`config.mk`:
```
export PLATFORM = ihp-sg13g2
export DESIGN_NAME = qspi_multi_ctrl
export DESIGN_NICKNAME = d
export VERILOG_FILES = /design/src/rtl/qspi_pkg.sv /design/src/rtl/qspi_shift_nibble.sv /design/src/rtl/qspi_multi_ctrl.sv
export SDC_FILE = /design/constraint.sdc
export NUM_CORES = 1
export LEC_CHECK = 0
export ABC_CLOCK_PERIOD_IN_PS = 1400
export BUFFER_PORTS_ARGS = -buffer_cell sg13g2_buf_4
export CAP_MARGIN = 10
export CORE_AREA = 22 22 183 186
export CTS_CLUSTER_DIAMETER = 30
export DETAILED_ROUTE_END_ITERATION = 7
export DIE_AREA = 0 0 205 208
export MAX_ROUTING_LAYER = Metal4
export PLACE_DENSITY = 0.75
export SLEW_MARGIN = 20
export SYNTH_ARGS = -nofsm -noshare
export SYNTH_HDL_FRONTEND = slang
export SYNTH_SLANG_ARGS = --single-unit
```
`constraint.sdc`:
```
create_clock -name clk -period 1.4 [get_ports clk]
set_clock_uncertainty 0.05 [all_clocks]
set_input_delay 0.28 -clock clk [delete_from_list [all_inputs] [get_ports clk]]
set_output_delay 0.28 -clock clk [all_outputs]
set_load 0.01 [all_outputs]
```
`src/rtl/qspi_pkg.sv`:
```
// Shared definitions for the multi-device QSPI controller: FSM state codes,
// phase counter width and output-enable patterns.
package qspi_pkg;

    localparam logic [2:0] ST_IDLE  = 3'd0;
    localparam logic [2:0] ST_CMD   = 3'd1;
    localparam logic [2:0] ST_ADDR  = 3'd2;
    localparam logic [2:0] ST_DUMMY = 3'd3;
    localparam logic [2:0] ST_DATA  = 3'd4;
    localparam logic [2:0] ST_DESEL = 3'd5;

    // Remaining-SPI-clocks counter per phase; 8 bits covers any practical phase length.
    localparam int CNT_W = 8;

    localparam logic [3:0] OE_OFF    = 4'b0000;
    localparam logic [3:0] OE_SINGLE = 4'b0001;
    localparam logic [3:0] OE_QUAD   = 4'b1111;

endpackage

```
`src/rtl/qspi_shift_nibble.sv`:
```
// Nibble-wide shift register: parallel load, shift-out (top nibble leaves,
// zero fills) and shift-in (new nibble enters at the bottom).
module qspi_shift_nibble #(
    parameter int W = 32
) (
    input  logic         clk,
    input  logic         rst,
    input  logic         load,
    input  logic [W-1:0] load_val,
    input  logic         shift_out,
    input  logic         shift_in,
    input  logic [3:0]   din,
    output logic [W-1:0] q
);

    always_ff @(posedge clk) begin
        if (rst)
            q <= '0;
        else if (load)
            q <= load_val;
        else if (shift_out)
            q <= {q[W-5:0], 4'h0};
        else if (shift_in)
            q <= {q[W-5:0], din};
    end

endmodule

```
`src/rtl/qspi_multi_ctrl.sv`:
```
// QSPI master for several devices on shared data lines: single-bit command,
// quad address, optional dummy clocks, quad data; one SPI clock = two clk cycles.
module qspi_multi_ctrl #(
    parameter int NUM_CS       = 3,
    parameter int ADDR_BITS    = 24,
    parameter int DUMMY_CYCLES = 4,
    parameter int MAX_BYTES    = 4
) (
    input  logic                         clk,
    input  logic                         rst,
    input  logic                         start,
    input  logic [$clog2(NUM_CS)-1:0]    cs_sel,
    input  logic [7:0]                   cmd,
    input  logic [ADDR_BITS-1:0]         addr,
    input  logic                         is_write,
    input  logic [$clog2(MAX_BYTES+1)-1:0] nbytes,
    input  logic [8*MAX_BYTES-1:0]       wdata,
    input  logic                         stop,
    output logic                         busy,
    output logic                         done,
    output logic [8*MAX_BYTES-1:0]       rdata,
    input  logic [3:0]                   spi_data_in,
    output logic [3:0]                   spi_data_out,
    output logic [3:0]                   spi_data_oe,
    output logic                         spi_clk_out,
    output logic [NUM_CS-1:0]            spi_select_n
);
    import qspi_pkg::*;

    localparam int DW  = 8 * MAX_BYTES;
    localparam int SRW = (ADDR_BITS > DW) ? ADDR_BITS : DW;
    localparam int NBW = $clog2(MAX_BYTES + 1);
    localparam int CSW = $clog2(NUM_CS);

    logic [2:0]       state;
    logic             ph;
    logic             stop_pend;
    logic             wr_q;
    logic [CNT_W-1:0] cnt;
    logic [CNT_W-1:0] dcnt;
    logic [7:0]       cmd_sr;
    logic [CSW-1:0]   cs_q;
    logic [NBW-1:0]   n_q;
    logic [NBW-1:0]   n_clamp;
    logic [DW-1:0]    wdata_q;
    logic [DW-1:0]    wswap;
    logic [DW-1:0]    rd_cur;
    logic [DW-1:0]    rd_hold;
    logic [SRW-1:0]   sr_q;
    logic [SRW-1:0]   sr_load_val;
    logic             sr_load, sr_shift_out, sr_shift_in;
    logic             active, spi_end, abort, last, enter_data;

    always_comb begin
        n_clamp = nbytes;
        if (nbytes == '0)
            n_clamp = NBW'(1);
        else if (int'(nbytes) > MAX_BYTES)
            n_clamp = NBW'(MAX_BYTES);
    end

    // Byte 0 must leave first, so it goes to the top of the shift register.
    always_comb begin
        wswap = '0;
        for (int i = 0; i < MAX_BYTES; i++)
            wswap[(MAX_BYTES-1-i)*8 +: 8] = wdata_q[i*8 +: 8];
    end

    assign active     = (state == ST_CMD) || (state == ST_ADDR) ||
                        (state == ST_DUMMY) || (state == ST_DATA);
    assign spi_end    = active && ph;
    assign abort      = stop_pend || stop;
    assign last       = (cnt == '0);
    assign dcnt       = CNT_W'({n_q, 1'b0}) - CNT_W'(1);
    assign enter_data = spi_end && !abort && last &&
                        ((state == ST_ADDR && (wr_q || DUMMY_CYCLES == 0)) ||
                         state == ST_DUMMY);

    // One shift register carries the address, then write data or read data.
    assign sr_load      = (state == ST_IDLE && start) || enter_data;
    assign sr_shift_out = spi_end && !abort && !last &&
                          (state == ST_ADDR || (state == ST_DATA && wr_q));
    assign sr_shift_in  = spi_end && state == ST_DATA && !wr_q;

    always_comb begin
        if (state == ST_IDLE)
            sr_load_val = SRW'(addr) << (SRW - ADDR_BITS);
        else if (wr_q)
            sr_load_val = SRW'(wswap) << (SRW - DW);
        else
            sr_load_val = '0;
    end

    qspi_shift_nibble #(.W(SRW)) u_sr (
        .clk       (clk),
        .rst       (rst),
        .load      (sr_load),
        .load_val  (sr_load_val),
        .shift_out (sr_shift_out),
        .shift_in  (sr_shift_in),
        .din       (spi_data_in),
        .q         (sr_q)
    );

    always_ff @(posedge clk) begin
        if (rst) begin
            state     <= ST_IDLE;
            ph        <= 1'b0;
            stop_pend <= 1'b0;
            wr_q      <= 1'b0;
            cnt       <= '0;
            cmd_sr    <= '0;
            cs_q      <= '0;
            n_q       <= '0;
            wdata_q   <= '0;
        end else begin
            case (state)
                ST_IDLE: if (start) begin
                    state     <= ST_CMD;
                    ph        <= 1'b0;
                    stop_pend <= 1'b0;
                    cnt       <= CNT_W'(7);
                    cmd_sr    <= cmd;
                    cs_q      <= cs_sel;
                    n_q       <= n_clamp;
                    wr_q      <= is_write;
                    wdata_q   <= wdata;
                end
                ST_CMD, ST_ADDR, ST_DUMMY, ST_DATA: begin
                    stop_pend <= stop_pend || stop;
                    if (!ph) begin
                        ph <= 1'b1;
                    end else begin
                        ph <= 1'b0;
                        if (abort) begin
                            state <= ST_DESEL;
                        end else if (!last) begin
                            cnt <= cnt - CNT_W'(1);
                            if (state == ST_CMD)
                                cmd_sr <= {cmd_sr[6:0], 1'b0};
                        end else begin
                            case (state)
                                ST_CMD: begin
                                    state <= ST_ADDR;
                                    cnt   <= CNT_W'(ADDR_BITS/4 - 1);
                                end
                                ST_ADDR: if (!wr_q && DUMMY_CYCLES > 0) begin
                                    state <= ST_DUMMY;
                                    cnt   <= CNT_W'(DUMMY_CYCLES - 1);
                                end else begin
                                    state <= ST_DATA;
                                    cnt   <= dcnt;
                                end
                                ST_DUMMY: begin
                                    state <= ST_DATA;
                                    cnt   <= dcnt;
                                end
                                default: state <= ST_DESEL;
                            endcase
                        end
                    end
                end
                default: state <= ST_IDLE;
            endcase
        end
    end

    // The first received byte sits deepest in the register once all nibbles are in.
    always_comb begin
        rd_cur = '0;
        for (int i = 0; i < MAX_BYTES; i++)
            if (i < int'(n_q))
                rd_cur[i*8 +: 8] = sr_q[(int'(n_q)-1-i)*8 +: 8];
    end

    always_ff @(posedge clk) begin
        if (rst)
            rd_hold <= '0;
        else if (state == ST_DESEL && !wr_q)
            rd_hold <= rd_cur;
    end

    assign rdata = (state == ST_DESEL && !wr_q) ? rd_cur : rd_hold;

    always_comb begin
        spi_data_out = 4'h0;
        spi_data_oe  = OE_OFF;
        case (state)
            ST_CMD: begin
                spi_data_out = {3'b000, cmd_sr[7]};
                spi_data_oe  = OE_SINGLE;
            end
            ST_ADDR: begin
                spi_data_out = sr_q[SRW-1 -: 4];
                spi_data_oe  = OE_QUAD;
            end
            ST_DATA: if (wr_q) begin
                spi_data_out = sr_q[SRW-1 -: 4];
                spi_data_oe  = OE_QUAD;
            end
            default: ;
        endcase
    end

    assign busy         = active;
    assign done         = (state == ST_DESEL);
    assign spi_clk_out  = active && ph;
    assign spi_select_n = active ? ~(NUM_CS'(1) << cs_q) : '1;

endmodule
```
==> impl_metrics.yaml, run 1 <==
power_and_ir_drop:
  p_sw_mw: 4.45
  p_comb_frac: 0.328
  swShare: 0.272
  p_per_area_nw_per_um2: 774
  power_leakage_nw: 555
  internal_power_mw: 11.9
  power_frac_seq: 0.375
  power.total_mw: 16.4
  clkPwrFrac: 0.298
  ir_worst_vdd_mv: 17.9
worst_setup_path:
  cp_common_cell: "buf_2"
  cp_max_fo: 6
  reg2regPathDepth: 11
  critPathLaunchType: "flip-flop"
  critPathKind: "flip-flop to primary output"
  max_stage_delay_ns: 0.22
  cp.depth: 9
  cp_data_arrival_time_ns: 1.53
  worstPathCellList: "buf_2 -> buf_8 -> buf_16 -> nand2b_1 -> buf_2 -> a21oi_2 -> a22oi_1 -> inv_1 -> buf_4"
  endpoint_kind: "primary output"
  crit_family: "buffers and inverters"
  cp_data_required_time_ns: 1.07
  cp.buffers_inverters: 6
  crit_slowest_cell: "dfrbpq_2"
worst_hold_path:
  hold_path_class: "primary input to flip-flop"
  hold_path_depth: 2
global_routing:
  grt_max_degree: 17
  first_global_vias: 8024
  grt_antenna_before_repair: 0
  grtUsageTotal: 0.159
  overflow: 0
  grt_first_pass_wirelength_mm: 55.5
floorplan:
  rows: 43
  initial_core_util: 0.488
  boundaryPins: 124
  die_area_um2: 42600
  core_area_um2: 26100
  fp.dieH_um: 208
  nWellTaps: 0
  die_w_um: 205
status:
  violations: "fanout limit, setup timing"
  run_status: "finished with violations"
detailed_routing:
  drt_iter0_drc: 732
  wl_per_cell_um: 30.3
  num_vias: 8347
  drc: 0
  via_per_inst: 6.13
  first_pass_iters: 4
  ant_nets: 0
  routed_wl_mm: 41.2
clock_tree:
  cts_buffers: 49
  htree_levels: 5
  clock-sinks: 123
  clkLatencyLatePin_ns: 0.37
  clk_pin_slew_ns: 0.03
  clk_root_buffer_cell: "buf_8"
  clock_path_buffers: 3
  tritoncts: "built"
finish:
  final_common_cell: "buf_1"
  final_nets: 1437
  mostFrequentLayoutCells: "buf_1, tiehi, dfrbpq_1, buf_4, buf_8"
  design_area_um2: 21200
  stdcell_count: 1362
  syn_to_final_growth_pct: 65.8
  drive_gt1_frac: 0.314
  nFillCells: 908
  antenna_cells: 0
placement:
  routabilityCongestion: 0.673
  dp.cells: 1175
  port_buffers: 123
  hpwl_mm: 24.4
  post_dp_cell_area_um2: 16500
yosys:
  syn_area_um2: 12800
  avgSynthCellArea_um2: 15.5
  synth_top_flop_cell: "dfrbpq_1"
  yosys_warnings: 2
  synth_seq_cells: 123
  seq_area_frac_synth: 0.472
  syn_inst: 822
  synthDistinctLibCells: 34
timing:
  worst_slack_ns: -0.459
  tightest_slew_ns: 0.233
  period_minus_slack_ns: 1.86
  drv_slew: 0
  rsz0062_at_grt: "true"
  hold_ws_ns: 0.0300
  drv_fanout: 1
  hold_viol_final: 0
  fin_crit_sh: 1.33
  max-slew-margin-rel: 0.907
  setup_viol: 134
  fmax_mhz: 538
job:
  maxCapViolCount: 0
-- worst paths after layout --
kind               from         endpoint  slack [ns]
max reg2reg    state[2]       u_sr.q[29]       -0.39
min reg2reg  wdata_q[4]       wdata_q[4]        0.25
min                 rst      wdata_q[28]        0.03
max            state[2]  spi_data_out[0]       -0.46
-- repair_timing --
item                       in CTS  in global routing
gates resized for setup       144                158
setup buffers                 149                 65
pin swaps                      94                 98
hold buffers                    0                  2
setup endpoints to repair      94                147
hold endpoints to repair        0                  2
-- flip-flops by register name, summed over array words and instances (netlist names) --
| register | count |
|---|---|
| n_q | 3 |
| wdata_q | 32 |
| cnt | 8 |
| ph | 1 |
| rd_hold | 32 |
| u_sr.q | 32 |
| wr_q | 1 |
| stop_pend | 1 |
| cmd_sr | 8 |
| state | 3 |
| cs_q | 2 |
-- synth_stat cells (4+ instances only) --
master | count | area, µm²
nand2b_1 | 16 | 145
nor4_1 | 7 | 76.2
nor2_1 | 41 | 298
a22oi_1 | 54 | 586
nand3_1 | 21 | 191
buf_1 | 49 | 356
a221oi_1 | 8 | 116
mux2_1 | 32 | 581
o21ai_1 | 65 | 590
and2_1 | 47 | 426
inv_1 | 25 | 136
nand3b_1 | 12 | 152
buf_8 | 4 | 94.3
or2_1 | 5 | 45.4
buf_4 | 6 | 87.1
buf_2 | 15 | 136
nor2b_1 | 9 | 81.6
dfrbpq_1 | 123 | 6030
nor3_1 | 12 | 109
nand2_1 | 133 | 965
a21oi_1 | 109 | 989
mux4_1 | 8 | 305
-- metrics by stage --
stage	TNS, ns	utilization	worst slack, ns
after floorplan	0	-	0.00177
after global placement	-0.392	0.630	-0.0242
after detailed placement	-1.98	0.630	-0.0896
after CTS	-16.32	0.768	-0.313
after global routing	-42.65	0.810	-0.524
final	-33.06	0.810	-0.459
-- area by class of cell --
type | count | area (µm²) | area share
Tie cell | 123 | 893 | 0.0422
Sequential cell | 123 | 6040 | 0.285
Timing Repair Buffer | 438 | 6160 | 0.291
Clock inverter | 5 | 27.2 | 0.00129
Clock buffer | 49 | 1500 | 0.0711
Inverter | 26 | 151 | 0.00712
Multi-Input combinational cell | 598 | 6390 | 0.302
-- metal layers --
layer	vias up	wire length (µm)	global-route usage
Metal5	-	0	-
Metal4	0	3910	0.00688
Metal3	516	16200	0.169
Metal2	3895	21100	0.297
Metal1	3936	-	-
-- kinds of logic (layout without fill, tap and decap cells) --
logic type,count (synthesis),after routing,share of synthesized area
DFF,123,123,0.472
and+or+nand+nor,316,316,0.209
xor gates and xnor gates,2,2,0.00228
other,1,123,0.000569
AOI/OAI and AO/OA,240,240,0.183
buffers and inverters,100,518,0.0640
muxes,40,40,0.0694
-- worst reg2reg max path: stages, from the launching register on --
cell      delay (ns)
dfrbpq_2        0.23
buf_2           0.11
buf_8           0.08
nand3b_1        0.13
buf_1           0.10
a221oi_1        0.23
o21ai_1         0.19
nand2_2         0.09
buf_8           0.11
buf_8           0.08
nand3_1         0.11
a21oi_1         0.14
-- power groups by stage --
stage               Clock [mW]  Combinational, mW  Sequential, mW
floorplan                    0               2.13            5.88
global placement             0               3.24            6.10
detailed placement           0               3.28            6.12
CTS                       4.79               4.21            6.09
global route              5.04               5.70            6.19
finish                    4.88               5.37            6.14
No activity file was read; power rests on OpenSTA's default activity.
==> run 2: changes to the inputs <==
==> constraint.sdc (replaced) <==
create_clock -name clk -period 1.4 [get_ports clk]
set_clock_uncertainty 0.05 [all_clocks]
set_input_delay 0.07 -clock clk [delete_from_list [all_inputs] [get_ports clk]]
set_output_delay 0.07 -clock clk [all_outputs]
set_load 0.01 [all_outputs]
==> run 2 against run 1 <==
  * The run still ends with fanout limit, setup timing unresolved
  * Sequential cell count unchanged
  * Wire length decreased by 4.9%
  * Cell area decreased by 1.1%
  * Total power decreased by 6.4%
  * Cell count increased by 2.3%
  * Critical path depth unchanged
  * Core utilization decreased by 0.92 points
  * Count of clock-buffer cells in the layout unchanged
  * Via count decreased by 0.19%
  * Register-to-register slack improved by 0.23 ns
  * Clock power decreased by 1%
  * Highest routed layer unchanged
==> impl_metrics.yaml, run 2 (same netlist as run 1, synthesis figures left out) <==
worst_setup_path:
  cp_data_required_time_ns: 1.28
  r2r_start: "state[0]"
  critPathLaunchType: "flip-flop"
  worstPathCellList: "nor2b_2 -> nand3_1 -> buf_8 -> buf_16 -> buf_16 -> a22oi_1 -> buf_2 -> inv_2 -> buf_8"
  worst_r2r_endpoint: "cnt[1]"
  crit_start: "state[0]"
  endpoint_kind: "primary output"
  reg2regPathDepth: 13
  cp_max_fo: 8
  cp-endpoint: "rdata[6]"
  crit_slowest_cell: "dfrbpq_2"
  critPathKind: "flip-flop to primary output"
  cp_data_arrival_time_ns: 1.49
  regToRegSetupSlack_ns: -0.16
  max_stage_delay_ns: 0.20
clock_tree:
  clk_pin_slew_ns: 0.03
  htree_levels: 5
  clock_path_buffers: 3
  tritoncts: "built"
  clkLatencyLatePin_ns: 0.37
  clk_root_buffer_cell: "buf_8"
  cts_buffers: 49
  clock-sinks: 123
power_and_ir_drop:
  ir_worst_vdd_mv: 10.4
  power.total_mw: 15.3
  p_per_area_nw_per_um2: 733
  power_leakage_nw: 550
placement:
  routabilityCongestion: 0.675
  place_ws_ns: -0.0122
  hpwl_mm: 24.4
  port_buffers: 123
  dp.cells: 1146
finish:
  nFillCells: 948
  multi_input_area_um2: 6100
  final_nets: 1469
  ff_latch_area_um2: 6040
  reg_top3: "rd_hold x32, u_sr.q x32, wdata_q x32"
  mostFrequentLayoutCells: "buf_1, buf_4, nand2_1, tiehi, dfrbpq_1"
  syn_to_final_growth_pct: 63.9
  final_common_cell: "buf_1"
  stdcell_count: 1394
  antenna_cells: 0
  drive_gt1_frac: 0.233
detailed_routing:
  routed_wl_mm: 39.2
  first_pass_iters: 5
  drt_iter0_drc: 698
  num_vias: 8331
  wl_per_cell_um: 28.1
  ant_nets: 0
  drc: 0
  via_per_inst: 5.98
timing:
  fmax_mhz: 622
  rsz0062_at_grt: "true"
  tightest_slew_ns: 0.221
  worst_slack_ns: -0.206
  setup_viol: 82
  max-slew-margin-rel: 0.912
  drv_fanout: 1
  hold_viol_final: 0
  drv_slew: 0
  setup-tns-final_ns: -9.35
  fin_crit_sh: 1.15
  period_minus_slack_ns: 1.61
floorplan:
  fp.dieH_um: 208
  core_area_um2: 26100
  rows: 43
  die_area_um2: 42600
  die_w_um: 205
  nWellTaps: 0
  initial_core_util: 0.488
  boundaryPins: 124
job:
  maxCapViolCount: 0
global_routing:
  overflow: 0
  grt_max_degree: 17
  grt_antenna_before_repair: 0
  grt_first_pass_wirelength_mm: 56.2
  first_global_vias: 8092
  grtUsageTotal: 0.159
worst_hold_path:
  hold_path_class: "primary input to flip-flop"
status:
  violations: "fanout limit, setup timing"
  run_status: "finished with violations"
[run 2: changes by cell type in the layout (fill, tap and decap cells not counted), sizes merged]
cell | previous run | this run
buf | 485 | 443
dlygate4sd3 | 2 | 75
dlygate4sd2 | 0 | 1
[run 2: repair_timing]
item	4_1_cts	5_1_grt
resized for setup	99	68
endpoints found under the setup margin	59	122
hold buffers	76	0
setup buffers	114	54
pin swaps	55	73
hold endpoints to repair	78	0
[run 2: final cells by class]
type                            instances  share of cell area
Tie cell                              123              0.0427
Clock inverter                          5             0.00130
Clock buffer                           49              0.0719
Sequential cell                       123               0.289
Multi-Input combinational cell        598               0.291
Timing Repair Buffer                  470               0.296
Inverter                               26             0.00754
[run 2: critical path: cells and delay by family (launching register included)]
family | cells | cell delay (ns)
AOI/OAI and AO/OA | 1 | 0.10
buffers and inverters | 6 | 0.51
DFF | 1 | 0.20
and+or+nand+nor | 2 | 0.31
[run 2: layer usage]
metal	wire, µm	share of wire	vias to the layer above	global-route usage
Metal3	15500	0.39	499	0.165
Metal1	-	-	3992	-
Metal2	20100	0.51	3840	0.306
Metal5	0	0	-	-
Metal4	3600	0.092	0	0.00487
[run 2: stage by stage]
stage,utilization,hold WS (ns),cell area [µm²]
after floorplan,-,0.126,13600
after global routing,0.800,0.0650,20900
final,0.800,0.0514,20900
after global placement,0.620,0.186,16200
after CTS,0.779,0.00684,20400
after detailed placement,0.620,0.192,16200
[run 2: how the worst min path moves through the flow]
| stage | cells after the start | endpoint | startpoint | slack [ns] |
|---|---|---|---|---|
| floorplan | 2 | cs_q[0] | cs_sel[0] | 0.13 |
| global placement | 2 | cs_q[0] | rst | 0.19 |
| detailed placement | 2 | cs_q[0] | rst | 0.19 |
| CTS | 5 | u_sr.q[11] | addr[3] | 0.007 |
| global route | 6 | ph | start | 0.07 |
| finish | 6 | ph | start | 0.05 |
[run 2: power by group]
group,total (mW),internal [mW],switching (mW)
Sequential,6.14,5.63,0.516
Combinational,4.37,2.23,2.14
Clock,4.82,3.39,1.43
